$ cat src/rtl/otter_pkg.sv
// Shared OTTER definitions: RV32I opcodes, control-unit states and the mret func3 code.
// Imported by the control-unit FSM and by the combinational decoder.
package otter_pkg;

  typedef enum logic [6:0] {
    LUI    = 7'b0110111,
    AUIPC  = 7'b0010111,
    JAL    = 7'b1101111,
    JALR   = 7'b1100111,
    BRANCH = 7'b1100011,
    LW     = 7'b0000011,
    SW     = 7'b0100011,
    OP_IMM = 7'b0010011,
    OP_RG3 = 7'b0110011,
    CSR    = 7'b1110011
  } opcode_t;

  typedef enum logic [2:0] {
    ST_INIT,
    ST_FETCH,
    ST_EXEC,
    ST_WB,
    ST_INTR
  } cu_state_t;

  localparam logic [2:0] F3_MRET = 3'b000;

endpackage

$ cat src/rtl/otter_cu_fsm_mem_wait_ctr.sv
// Memory-latency wait counter shared by instruction fetch and load writeback.
// done_o marks the last cycle of a MEM_LAT-cycle memory access.
module mem_wait_ctr #(
  parameter int MEM_LAT = 1
) (
  input  logic clk,
  input  logic rst,
  input  logic en_i,
  input  logic clr_i,
  output logic done_o
);

  logic [3:0] cnt_q;

  always_ff @(posedge clk) begin
    if (rst || clr_i) cnt_q <= 4'd0;
    else if (en_i)    cnt_q <= cnt_q + 4'd1;
  end

  assign done_o = (cnt_q == 4'(MEM_LAT - 1));

endmodule

$ cat src/rtl/otter_cu_fsm.sv
// Multicycle control unit for the OTTER RV32I core: fetch, execute, load writeback
// and interrupt entry, with memory accesses stretched to MEM_LAT cycles.
module otter_cu_fsm
  import otter_pkg::*;
#(
  parameter int MEM_LAT = 1
) (
  input  logic       clk,
  input  logic       rst,
  input  logic [6:0] opcode,
  input  logic [2:0] func3,
  input  logic       intr,
  input  logic       csr_mie,
  output logic       pc_write,
  output logic       reg_write,
  output logic       mem_we2,
  output logic       mem_rden1,
  output logic       mem_rden2,
  output logic       rf_reset,
  output logic       csr_we,
  output logic       int_taken,
  output logic       mret_exec
);

  cu_state_t state_q, state_d;
  logic      wait_en, wait_done;
  logic      irq_go;

  // The counter only runs while a memory access is outstanding and self-clears on its last cycle.
  assign wait_en = (state_q == ST_FETCH) || (state_q == ST_WB);
  assign irq_go  = intr && csr_mie;

  mem_wait_ctr #(.MEM_LAT(MEM_LAT)) u_wait (
    .clk    (clk),
    .rst    (rst),
    .en_i   (wait_en),
    .clr_i  (wait_en && wait_done),
    .done_o (wait_done)
  );

  always_ff @(posedge clk) begin
    if (rst) state_q <= ST_INIT;
    else     state_q <= state_d;
  end

  always_comb begin
    state_d   = state_q;
    pc_write  = 1'b0;
    reg_write = 1'b0;
    mem_we2   = 1'b0;
    mem_rden1 = 1'b0;
    mem_rden2 = 1'b0;
    rf_reset  = 1'b0;
    csr_we    = 1'b0;
    int_taken = 1'b0;
    mret_exec = 1'b0;
    case (state_q)
      ST_INIT: begin
        rf_reset = 1'b1;
        state_d  = ST_FETCH;
      end
      ST_FETCH: begin
        mem_rden1 = 1'b1;
        if (wait_done) state_d = ST_EXEC;
      end
      ST_EXEC: begin
        case (opcode)
          LUI, AUIPC, OP_IMM, OP_RG3, JAL, JALR: begin
            pc_write  = 1'b1;
            reg_write = 1'b1;
          end
          BRANCH: pc_write = 1'b1;
          SW: begin
            pc_write = 1'b1;
            mem_we2  = 1'b1;
          end
          LW: mem_rden2 = 1'b1;
          CSR: begin
            pc_write = 1'b1;
            if (func3 == F3_MRET) begin
              mret_exec = 1'b1;
            end else begin
              reg_write = 1'b1;
              csr_we    = 1'b1;
            end
          end
          default: ;
        endcase
        if (opcode == LW) state_d = ST_WB;
        else              state_d = irq_go ? ST_INTR : ST_FETCH;
      end
      ST_WB: begin
        mem_rden2 = 1'b1;
        if (wait_done) begin
          reg_write = 1'b1;
          pc_write  = 1'b1;
          state_d   = irq_go ? ST_INTR : ST_FETCH;
        end
      end
      ST_INTR: begin
        int_taken = 1'b1;
        pc_write  = 1'b1;
        state_d   = ST_FETCH;
      end
      default: state_d = ST_INIT;
    endcase
  end

endmodule

$ cat config.mk
export PLATFORM = ihp-sg13g2
export DESIGN_NAME = otter_cu_fsm
export DESIGN_NICKNAME = d
export VERILOG_FILES = /design/src/rtl/otter_pkg.sv /design/src/rtl/otter_cu_fsm_mem_wait_ctr.sv /design/src/rtl/otter_cu_fsm.sv
export SDC_FILE = /design/constraint.sdc
export NUM_CORES = 1
export LEC_CHECK = 0
export ABC_AREA = 1
export ABC_CLOCK_PERIOD_IN_PS = 800
export BUFFER_PORTS_ARGS = -buffer_cell sg13g2_buf_1
export CORE_AREA = 18 18 81 84
export DETAILED_ROUTE_END_ITERATION = 8
export DIE_AREA = 0 0 99 102
export MAX_ROUTING_LAYER = Metal4
export PLACE_DENSITY = 0.45
export SKIP_LAST_GASP = 1
export SYNTH_ARGS = -nofsm -noshare
export SYNTH_HDL_FRONTEND = slang
export SYNTH_SLANG_ARGS = --single-unit
$ cat constraint.sdc
create_clock -name clk -period 0.8 [get_ports clk]
set_input_delay 0.04 -clock clk [delete_from_list [all_inputs] [get_ports clk]]
set_output_delay 0.04 -clock clk [all_outputs]
set_load 0.01 [all_outputs]
==> results.cfg, run 1 <==
[run_status]
run_status = finished, violations left
violations = setup timing

[drt]
drtPass1Iterations = 4
routed-via-count = 635
drt.antenna.violating_nets = 0
wire_per_inst_um = 16.5
drt-total-wl_um = 2340
drcViolationCount = 0
vias_per_cell = 4.47
detailedRoute.firstIterationViolations = 29

[die]
tap_cells = 0
initial_utilization_pct = 25.5
coreArea_um2 = 4010
die_w_um = 99
io-pin-count = 23
die_y_um = 102
dieArea_um2 = 10100
rows = 17

[worst_hold_path]
timing.hold.worst_endpoint = state_q[0]
hold-path-cell-count = 2
min-delay-start = rst
worstHoldPathType = in2reg

[pwr]
sw_frac_of_total_pct = 21.4
total_leakage_power_nw = 159
power.density_cell_area_nw_per_um2 = 541
vdd_ir_drop_max_mv = 4.35
combinationalPowerShare_pct = 18.5
pwr-share-seq_pct = 61.2
cellInternalPower_mw = 0.630
p_switching_mw = 0.172
power.clock.fraction_pct = 20.3

[synth]
synth.yosys.warnings = 1
synth.distinct_cells = 18
synth.ff_latch_count = 7
syn_area_per_cell_um2 = 11.5
synth_seq_area_share_pct = 33.6
post_synth_inst_count = 89
synthFlopType = sg13g2_dfrbpq_1
post_synthesis_cell_area_um2 = 1020

[critical_path]
worstPathMaxFanout = 4
cp_required_ns = 0.76
cp_top_family = simple AND/OR/NAND/NOR gates
worstPathArrival_ns = 0.88
regToRegSetupSlack_ns = -0.09
rr_endpoint = u_wait.cnt_q[2]
critPathKind = reg2out
r2r_cells = 7
worstPathBufferInverterCount = 3
endpoint_kind_of_the_worst_setup_timing_path = output pin
setup.worst_path.start_class = flop
timing.critical_path.slowest_stage_cell = sg13g2_dfrbpq_2
critPathMaxStageDelay_ns = 0.20
timing.critical_path.cells = inv_4 -> nand3_1 -> nor2_2 -> nand2_2 -> buf_1 -> nor2b_1 -> buf_2
r2r_start = state_q[2]

[flow_run]
cap_viol_max_count = 0

[cts]
clkLatencyLatePin_ns = 0.15
num_cts_buffers = 3
clock_sink_count = 7
clock_pin_slew_worst_setup_and_hold_paths_ns = 0.05
ctsHtreeMaxLevel = 1
clock_path_buffers = 2
cts.root.buffer_cell = sg13g2_buf_2
tritoncts = built

[sta]
tightest_slew_ns = 0.179
finClkSkew_ns = 0.00803
fin_worst_hold_slack_ns = 0.0251
setup_violations = 14
hold_viol_final = 0
grt_setup_unrepaired = yes
layout_setup_ws_ns = -0.125
slew_headroom_pct = 92.9
final_period_minus_worst_setup_slack_ns = 0.925
drv_slew = 0
clock.fmax_ghz = 1.08
period_share_pct = 116
number_of_max_fanout_violations_in_the_final_report = 0

[placed_design]
numPlacedInstances = 126
gp_congestion = 0.540
place.port_buffers = 22
detailed_place_hpwl_um = 1810

[global_route]
grt_remaining_overflow = 0
grt_pass1_vias = 600
global_route_wire_length_before_repair_um = 3480
largest_net_degree_at_the_start_of_global_routing = 6
track_usage_pct = 4.43
grt_antenna_before_repair = 0

[cells_and_area]
layout.cells.non_filler = 142
fin_nets = 157
num_antenna_cells = 0
signed_area_change_from_the_synthesized_netlist_to_the_final_layout_pct = 45.1
final_layout_size_suffix_gt1_share_pct = 29.6
==> Yosys cell counts, types with 3 or more instances <==
cell,number,area share (%)
sg13g2_a21oi_1,6,5.3
sg13g2_dfrbpq_1,7,34
sg13g2_inv_1,11,5.9
sg13g2_nand2_1,19,13
sg13g2_nand2_2,3,3.2
sg13g2_nand2b_1,3,2.7
sg13g2_nor2_1,16,11
sg13g2_nor2_2,5,5.3
sg13g2_nor2b_1,3,2.7
sg13g2_nor3_1,4,3.6
==> sequential cells by signal, summed over array words and instances (netlist names) <==
register,cells
state_q,3
u_wait.cnt_q,4
==> what timing repair did <==
action / 4_1_cts / 5_1_grt
setup buffers: 6 / 6
pin swaps: 6 / 7
gates resized for setup: 10 / 14
hold buffers: 0 / 0
endpoints found under the setup margin: 8 / 16
==> cell type report <==
cell class | count | area, µm²
Timing Repair Buffer | 43 | 330
Multi-Input combinational cell | 67 | 630
Sequential cell | 7 | 348
Tie cell | 7 | 50.8
Clock inverter | 1 | 5.44
Inverter | 14 | 90.7
Fill cell | 285 | 2530
Clock buffer | 3 | 27.2
==> worst max-delay path by stage <==
| stage | slack (ns) | depth (start not counted) | end | start |
|---|---|---|---|---|
| floorplan | 0.08 | 5 | u_wait.cnt_q[3] | state_q[2] |
| global placement | 0.02 | 7 | reg_write | state_q[2] |
| detailed placement | 0.02 | 7 | reg_write | state_q[2] |
| CTS | -0.15 | 7 | reg_write | state_q[0] |
| global route | -0.22 | 7 | mret_exec | state_q[2] |
| finish | -0.12 | 7 | mret_exec | state_q[0] |
==> power by group through the flow <==
stage	sequential [mW]	combinational, mW	clock [mW]
detailed placement	0.495	0.121	0
global route	0.490	0.167	0.190
global placement	0.495	0.121	0
CTS	0.489	0.136	0.171
floorplan	0.494	0.0674	0
finish	0.491	0.149	0.163
==> cell usage in the layout, fill, tap and decap left out <==
| cell type | n |
|---|---|
| sg13g2_a21oi_1 | 4 |
| sg13g2_a21oi_2 | 3 |
| sg13g2_buf_1 | 33 |
| sg13g2_buf_2 | 13 |
| sg13g2_dfrbpq_1 | 4 |
| sg13g2_dfrbpq_2 | 3 |
| sg13g2_inv_1 | 11 |
| sg13g2_inv_2 | 2 |
| sg13g2_inv_4 | 2 |
| sg13g2_nand2_1 | 16 |
| sg13g2_nand2_2 | 6 |
| sg13g2_nand2b_1 | 3 |
| sg13g2_nand3_1 | 2 |
| sg13g2_nand3b_1 | 1 |
| sg13g2_nor2_1 | 11 |
| sg13g2_nor2_2 | 10 |
| sg13g2_nor2b_1 | 3 |
| sg13g2_nor3_1 | 3 |
| sg13g2_nor3_2 | 3 |
| sg13g2_o21ai_1 | 2 |
| sg13g2_tiehi | 7 |
==> per-stage QoR <==
stage / area [µm²] / utilization [%] / total power, mW / setup WS [ns] / TNS (ns)
4_1_cts: 1390 / 34.7 / 0.796 / -0.148 / -1.04
5_1_grt: 1480 / 37.0 / 0.847 / -0.220 / -2.49
2_1_floorplan: 1070 / - / 0.562 / 0.0829 / 0
3_3_place_gp: 1290 / 32.2 / 0.615 / 0.0182 / 0
3_5_place_dp: 1290 / 32.2 / 0.616 / 0.0154 / 0
6_report: 1480 / 37.0 / 0.802 / -0.125 / -1.23
==> metal layers <==
metal | GRT usage, % | vias up | wire (µm)
Metal1 | - | 376 | -
Metal2 | 8.93 | 255 | 1380
Metal3 | 4.38 | 4 | 946
Metal4 | 0 | 0 | 14
Metal5 | - | - | 0
==> cells by family after synthesis <==
kind of cell           Yosys count  synth area share, %
buffers and inverters           14                 8.70
DFF                              7                 33.6
other                            1                0.710
and+or+nand+nor                 58                 48.5
AOI/OAI and AO/OA                9                 8.53
No activity file was read; power rests on OpenSTA's default activity.
==> run 2: changes to the inputs <==
Settings changed: CELL_PAD_IN_SITES_DETAIL_PLACEMENT set to 2, CELL_PAD_IN_SITES_GLOBAL_PLACEMENT set to 2, CORE_AREA 18 18 81 84 to unset, CORE_UTILIZATION set to 25, CTS_CLUSTER_SIZE set to 5, DIE_AREA 0 0 99 102 to unset, PLACE_DENSITY 0.45 to 0.72, RECOVER_POWER set to 50.
==> run 2 against run 1 <==
Effect of this change: the run still ends with setup timing unresolved; final cell count increased by 2.1%; critical endpoint is now u_wait.cnt_q[3]; die area decreased by 3.1%; register-to-register slack got worse by 0.09 ns; final area increased by 4.7%; worst setup slack got worse by 0.058 ns.
==> results.cfg, run 2 (synthesized netlist as in run 1, its figures left out) <==
[die]
rows = 16
dieArea_um2 = 9790
die_y_um = 98.9
die_w_um = 98.9
io-pin-count = 23
tap_cells = 0
initial_utilization_pct = 26.7
coreArea_um2 = 3830

[cells_and_area]
layout.cells.most_common = sg13g2_buf_1
num_antenna_cells = 0
final_layout_size_suffix_gt1_share_pct = 36.6
layout.area.seq_um2 = 348
multi_input_gate_area_um2 = 651
max_flop_register = u_wait.cnt_q
largest_reg_flops = 4
mostFrequentLayoutCells = sg13g2_buf_1, sg13g2_buf_2, sg13g2_nand2_1, sg13g2_nor2_2
signed_area_change_from_the_synthesized_netlist_to_the_final_layout_pct = 51.9
layout.filler_cells = 291
fin_nets = 160
biggestRegsByFlops = u_wait.cnt_q (4), state_q (3)

[critical_path]
timing.critical_path.slowest_stage_cell = sg13g2_dfrbpq_2
worstPathArrival_ns = 1.02
setup.worst_path.start_class = flop
r2r_start = state_q[0]
cp_required_ns = 0.84
timing.critical_path.cells = inv_4 -> buf_2 -> nor2_2 -> buf_2 -> nand2_2 -> nor3_2 -> nand2_1 -> nand2b_1 -> nor2_1
regToRegSetupSlack_ns = -0.18
endpoint_kind_of_the_worst_setup_timing_path = flop
rr_endpoint = u_wait.cnt_q[3]
cp_common_cell = sg13g2_buf_2
worstPathMaxFanout = 4
critPathMaxStageDelay_ns = 0.20
critPathKind = reg2reg
r2r_cells = 9

[cts]
clkLatencyLatePin_ns = 0.16
clock_path_buffers = 2
ctsHtreeMaxLevel = 1
tritoncts = built
cts.root.buffer_cell = sg13g2_buf_2
clock_pin_slew_worst_setup_and_hold_paths_ns = 0.06
clock_sink_count = 7
num_cts_buffers = 3

[flow_run]
cap_viol_max_count = 0

[worst_hold_path]
hold-path-cell-count = 2
timing.hold.worst_endpoint = state_q[0]
worstHoldPathType = in2reg
min-delay-start = rst

[sta]
hold_viol_final = 0
final_period_minus_worst_setup_slack_ns = 0.983
tightest_slew_ns = 0.154
slew_headroom_pct = 93.8
fin_worst_hold_slack_ns = 0.0330
layout_setup_ws_ns = -0.183
setup_violations = 15
finClkSkew_ns = 0.00825
number_of_max_fanout_violations_in_the_final_report = 0
period_share_pct = 123
clock.fmax_ghz = 1.02
grt_setup_unrepaired = yes
drv_slew = 0

[placed_design]
gp_congestion = 0.557
pre_cts_ws_ns = -0.0247
place.port_buffers = 22
detailed_place_hpwl_um = 2390

[pwr]
power.density_cell_area_nw_per_um2 = 540
total_leakage_power_nw = 143
vdd_ir_drop_max_mv = 3.24

[drt]
drcViolationCount = 0
vias_per_cell = 4.80
routed-via-count = 696
detailedRoute.firstIterationViolations = 34
drt-total-wl_um = 3030
wire_per_inst_um = 20.9
wl_metal3_um = 1150
metal4WireLength_um = 25
drtPass1Iterations = 4
wl_metal2_um = 1860
drt.antenna.violating_nets = 0

[global_route]
largest_net_degree_at_the_start_of_global_routing = 6
grt_remaining_overflow = 0
grt_antenna_before_repair = 0
grt_pass1_vias = 773
track_usage_pct = 6.38
global_route_wire_length_before_repair_um = 4780

[run_status]
violations = setup timing
run_status = finished, violations left
-- run 2: cell types whose count changed in the layout (fill, tap and decap cells not counted), moves of 2 or more --
cell,delta
sg13g2_buf_1,-2
sg13g2_nand2_1,-2
sg13g2_nand2_2,+2
sg13g2_buf_2,+4
-- run 2: worst max-delay path by stage --
stage,slack (ns),cells past startpoint,start,to
floorplan,0.08,5,state_q[2],u_wait.cnt_q[3]
global placement,-0.005,7,state_q[2],reg_write
detailed placement,-0.02,6,state_q[2],u_wait.cnt_q[3]
CTS,-0.16,7,state_q[0],reg_write
global route,-0.28,7,state_q[0],reg_write
finish,-0.18,9,state_q[0],u_wait.cnt_q[3]
-- run 2: worst max-delay path: cells and delay by family, from the launching register on --
family	cells	cell delay (ns)
AND/OR/NAND/NOR	6	0.46
buffers and inverters	3	0.21
flip-flops	1	0.20
-- run 2: through the flow --
stage / util [%] / power, mW / setup TNS, ns / cell area, µm² / std cells
4_1_cts: 37.1 / 0.811 / -1.06 / 1420 / 139
5_1_grt: 40.5 / 0.884 / -2.96 / 1550 / 145
6_report: 40.5 / 0.838 / -1.62 / 1550 / 145
2_1_floorplan: - / 0.562 / 0 / 1070 / 95
3_5_place_dp: 34.2 / 0.623 / -0.0354 / 1310 / 129
3_3_place_gp: 34.2 / 0.619 / -0.00540 / 1310 / 129
-- run 2: metal layers --
layer	part of all wire, %	track usage [%]	vias up
Metal1	-	-	384
Metal2	61	13.2	304
Metal3	38	6.02	8
Metal4	0.83	0	0
Metal5	0	-	-
-- run 2: layout make-up --
cell class / count / share of cell area (%)
Tie cell: 7 / 3.27
Clock inverter: 1 / 0.351
Timing Repair Buffer: 46 / 24.2
Multi-Input combinational cell: 67 / 42.0
Inverter: 14 / 5.96
Sequential cell: 7 / 22.5
Clock buffer: 3 / 1.75
-- run 2: where the power goes --
part,total (mW),switching [mW],internal (mW)
clock network,0.170,0.0923,0.0781
registers,0.490,0.00504,0.485
logic,0.178,0.0938,0.0837
-- run 2: timing repair --
action | CTS | global route
resized for setup | 15 | 20
pin swaps | 2 | 6
hold buffers | 0 | 0
cloned | 0 | 0
endpoints found under the setup margin | 13 | 16
setup buffers | 6 | 8
==> run 3: changes to the inputs <==
Settings changed: CORE_MARGIN set to 25.
==> run 3 against run 2 <==
Effect of this change: the flow still finishes with violations (setup timing); core utilization increased by 1.4 points; clock skew decreased by 0.0021 ns; routed wire length increased by 15%; final area increased by 3.5%; die area increased by 33%; worst setup slack got worse by 0.017 ns; combinational power increased by 4%; worst hold slack got worse by 0.013 ns; critical path depth unchanged; final cell count increased by 3.4%.
==> results.cfg, run 3 (synthesized netlist as in run 1, its figures left out) <==
[cts]
clock_path_buffers = 2
clock_sink_count = 7
cts.root.buffer_cell = sg13g2_buf_2
num_cts_buffers = 3
ctsHtreeMaxLevel = 1
tritoncts = built
clock_pin_slew_worst_setup_and_hold_paths_ns = 0.06
number_of_buffers_inserted_for_hold_repair_after_clock_tree_synthesis = 0
clkLatencyLatePin_ns = 0.16

[placed_design]
gp_congestion = 0.688
place_area_um2 = 1310
numPlacedInstances = 129
pre_cts_ws_ns = -0.0285
place.port_buffers = 22
detailed_place_hpwl_um = 2490

[drt]
metal4WireLength_um = 0
vias_per_cell = 4.83
routed-via-count = 724
wl_metal2_um = 1900
drcViolationCount = 0
top_layer_used = Metal3
drt-total-wl_um = 3500
detailedRoute.firstIterationViolations = 31
drt.antenna.violating_nets = 0
wl_metal3_um = 1600
drtPass1Iterations = 4
wire_per_inst_um = 23.3

[cells_and_area]
layout.cells.most_common = sg13g2_buf_1
layout.filler_cells = 292
layout.cells.non_filler = 150
max_flop_register = u_wait.cnt_q
post-route-util_pct = 41.9
mostFrequentLayoutCells = sg13g2_buf_1, sg13g2_buf_2, sg13g2_nand2_1, sg13g2_inv_1, sg13g2_nor2_2
largest_reg_flops = 4
fin_nets = 165
signed_area_change_from_the_synthesized_netlist_to_the_final_layout_pct = 57.2
biggestRegsByFlops = u_wait.cnt_q (4), state_q (3)
num_antenna_cells = 0
final_layout_size_suffix_gt1_share_pct = 34.7
stdcell_area_um2 = 1610

[critical_path]
r2r_cells = 9
timing.critical_path.slowest_stage_cell = sg13g2_dfrbpq_2
worstPathArrival_ns = 1.05
setup.worst_path.start_class = flop
cp_required_ns = 0.85
critPathMaxStageDelay_ns = 0.20
r2r_start = state_q[0]
critPathKind = reg2reg
endpoint_kind_of_the_worst_setup_timing_path = flop
worstSetupStartpoint = state_q[0]
rr_endpoint = u_wait.cnt_q[3]
timing.critical_path.cells = inv_4 -> buf_4 -> nor2_2 -> buf_2 -> nand2_2 -> nor3_2 -> nand2_1 -> nand2b_1 -> nor2_1
timing.critical_path.to = u_wait.cnt_q[3]
worstPathMaxFanout = 4
regToRegSetupSlack_ns = -0.20

[die]
initial_utilization_pct = 26.7
tap_cells = 0
die_y_um = 114
dieArea_um2 = 13000
io-pin-count = 23
coreArea_um2 = 3830
rows = 16
die_w_um = 114

[sta]
grt_setup_unrepaired = yes
setup_violations = 15
period_share_pct = 125
hold_viol_final = 0
slew_headroom_pct = 92.4
tightest_slew_ns = 0.191
clock.fmax_ghz = 1.00
number_of_max_fanout_violations_in_the_final_report = 0
final_period_minus_worst_setup_slack_ns = 1.00
fin_setup_tns_ns = -2.12
finClkSkew_ns = 0.00615
fin_worst_hold_slack_ns = 0.0196
drv_slew = 0
layout_setup_ws_ns = -0.200

[global_route]
grt_pass1_vias = 794
track_usage_pct = 5.24
global_route_wire_length_before_repair_um = 5200
largest_net_degree_at_the_start_of_global_routing = 5
grt_remaining_overflow = 0
grt_antenna_before_repair = 0

[pwr]
post-layout-total-power_mw = 0.852
total_leakage_power_nw = 139
power.density_cell_area_nw_per_um2 = 531
vdd_ir_drop_max_mv = 5.52

[worst_hold_path]
worstHoldPathType = in2reg

[run_status]
run_status = finished, violations left
violations = setup timing

[flow_run]
cap_viol_max_count = 0
-- run 3: cell types whose count changed in the layout (fill, tap and decap cells not counted), moves of 2 or more --
cell and change:
sg13g2_buf_1 +2, sg13g2_buf_4 +2, sg13g2_nand2_1 +2, sg13g2_nand2_2 -2
-- run 3: layout make-up --
type | instances | area (µm²) | share of cell area (%)
Multi-Input combinational cell | 67 | 640 | 39.9
Timing Repair Buffer | 51 | 443 | 27.6
Sequential cell | 7 | 348 | 21.7
Inverter | 14 | 90.7 | 5.65
Tie cell | 7 | 50.8 | 3.16
Clock buffer | 3 | 27.2 | 1.69
Clock inverter | 1 | 5.44 | 0.339
-- run 3: worst min-delay path by stage --
stage	startpoint	to	slack, ns	depth (start not counted)
2_1_floorplan	rst	state_q[0]	0.09	1
3_3_place_gp	rst	state_q[0]	0.20	2
3_5_place_dp	rst	state_q[0]	0.19	2
4_1_cts	rst	state_q[0]	0.03	2
5_1_grt	rst	state_q[0]	0.03	2
6_report	rst	state_q[0]	0.02	2
-- run 3: per-layer routing --
metal / global-route usage [%] / up-vias
Metal1: - / 397
Metal4: 0 / 0
Metal5: - / -
Metal3: 6.17 / 0
Metal2: 9.26 / 327
-- run 3: what timing repair did --
action	in CTS	in global routing
pin swaps	3	5
gates cloned	0	0
setup endpoints to repair	13	16
gates resized for setup	19	17
setup buffers	10	9
-- run 3: worst max-delay path, delay by kind of cell (launching register included) --
family                 cells  cell delay, ns
flip-flops                 1            0.20
buffers and inverters      3            0.21
AND/OR/NAND/NOR            6            0.46
-- run 3: report_power, final --
part	switching, mW	total, mW	internal, mW
sequential	0.00553	0.491	0.485
clock	0.0977	0.176	0.0782
combinational	0.0958	0.185	0.0897
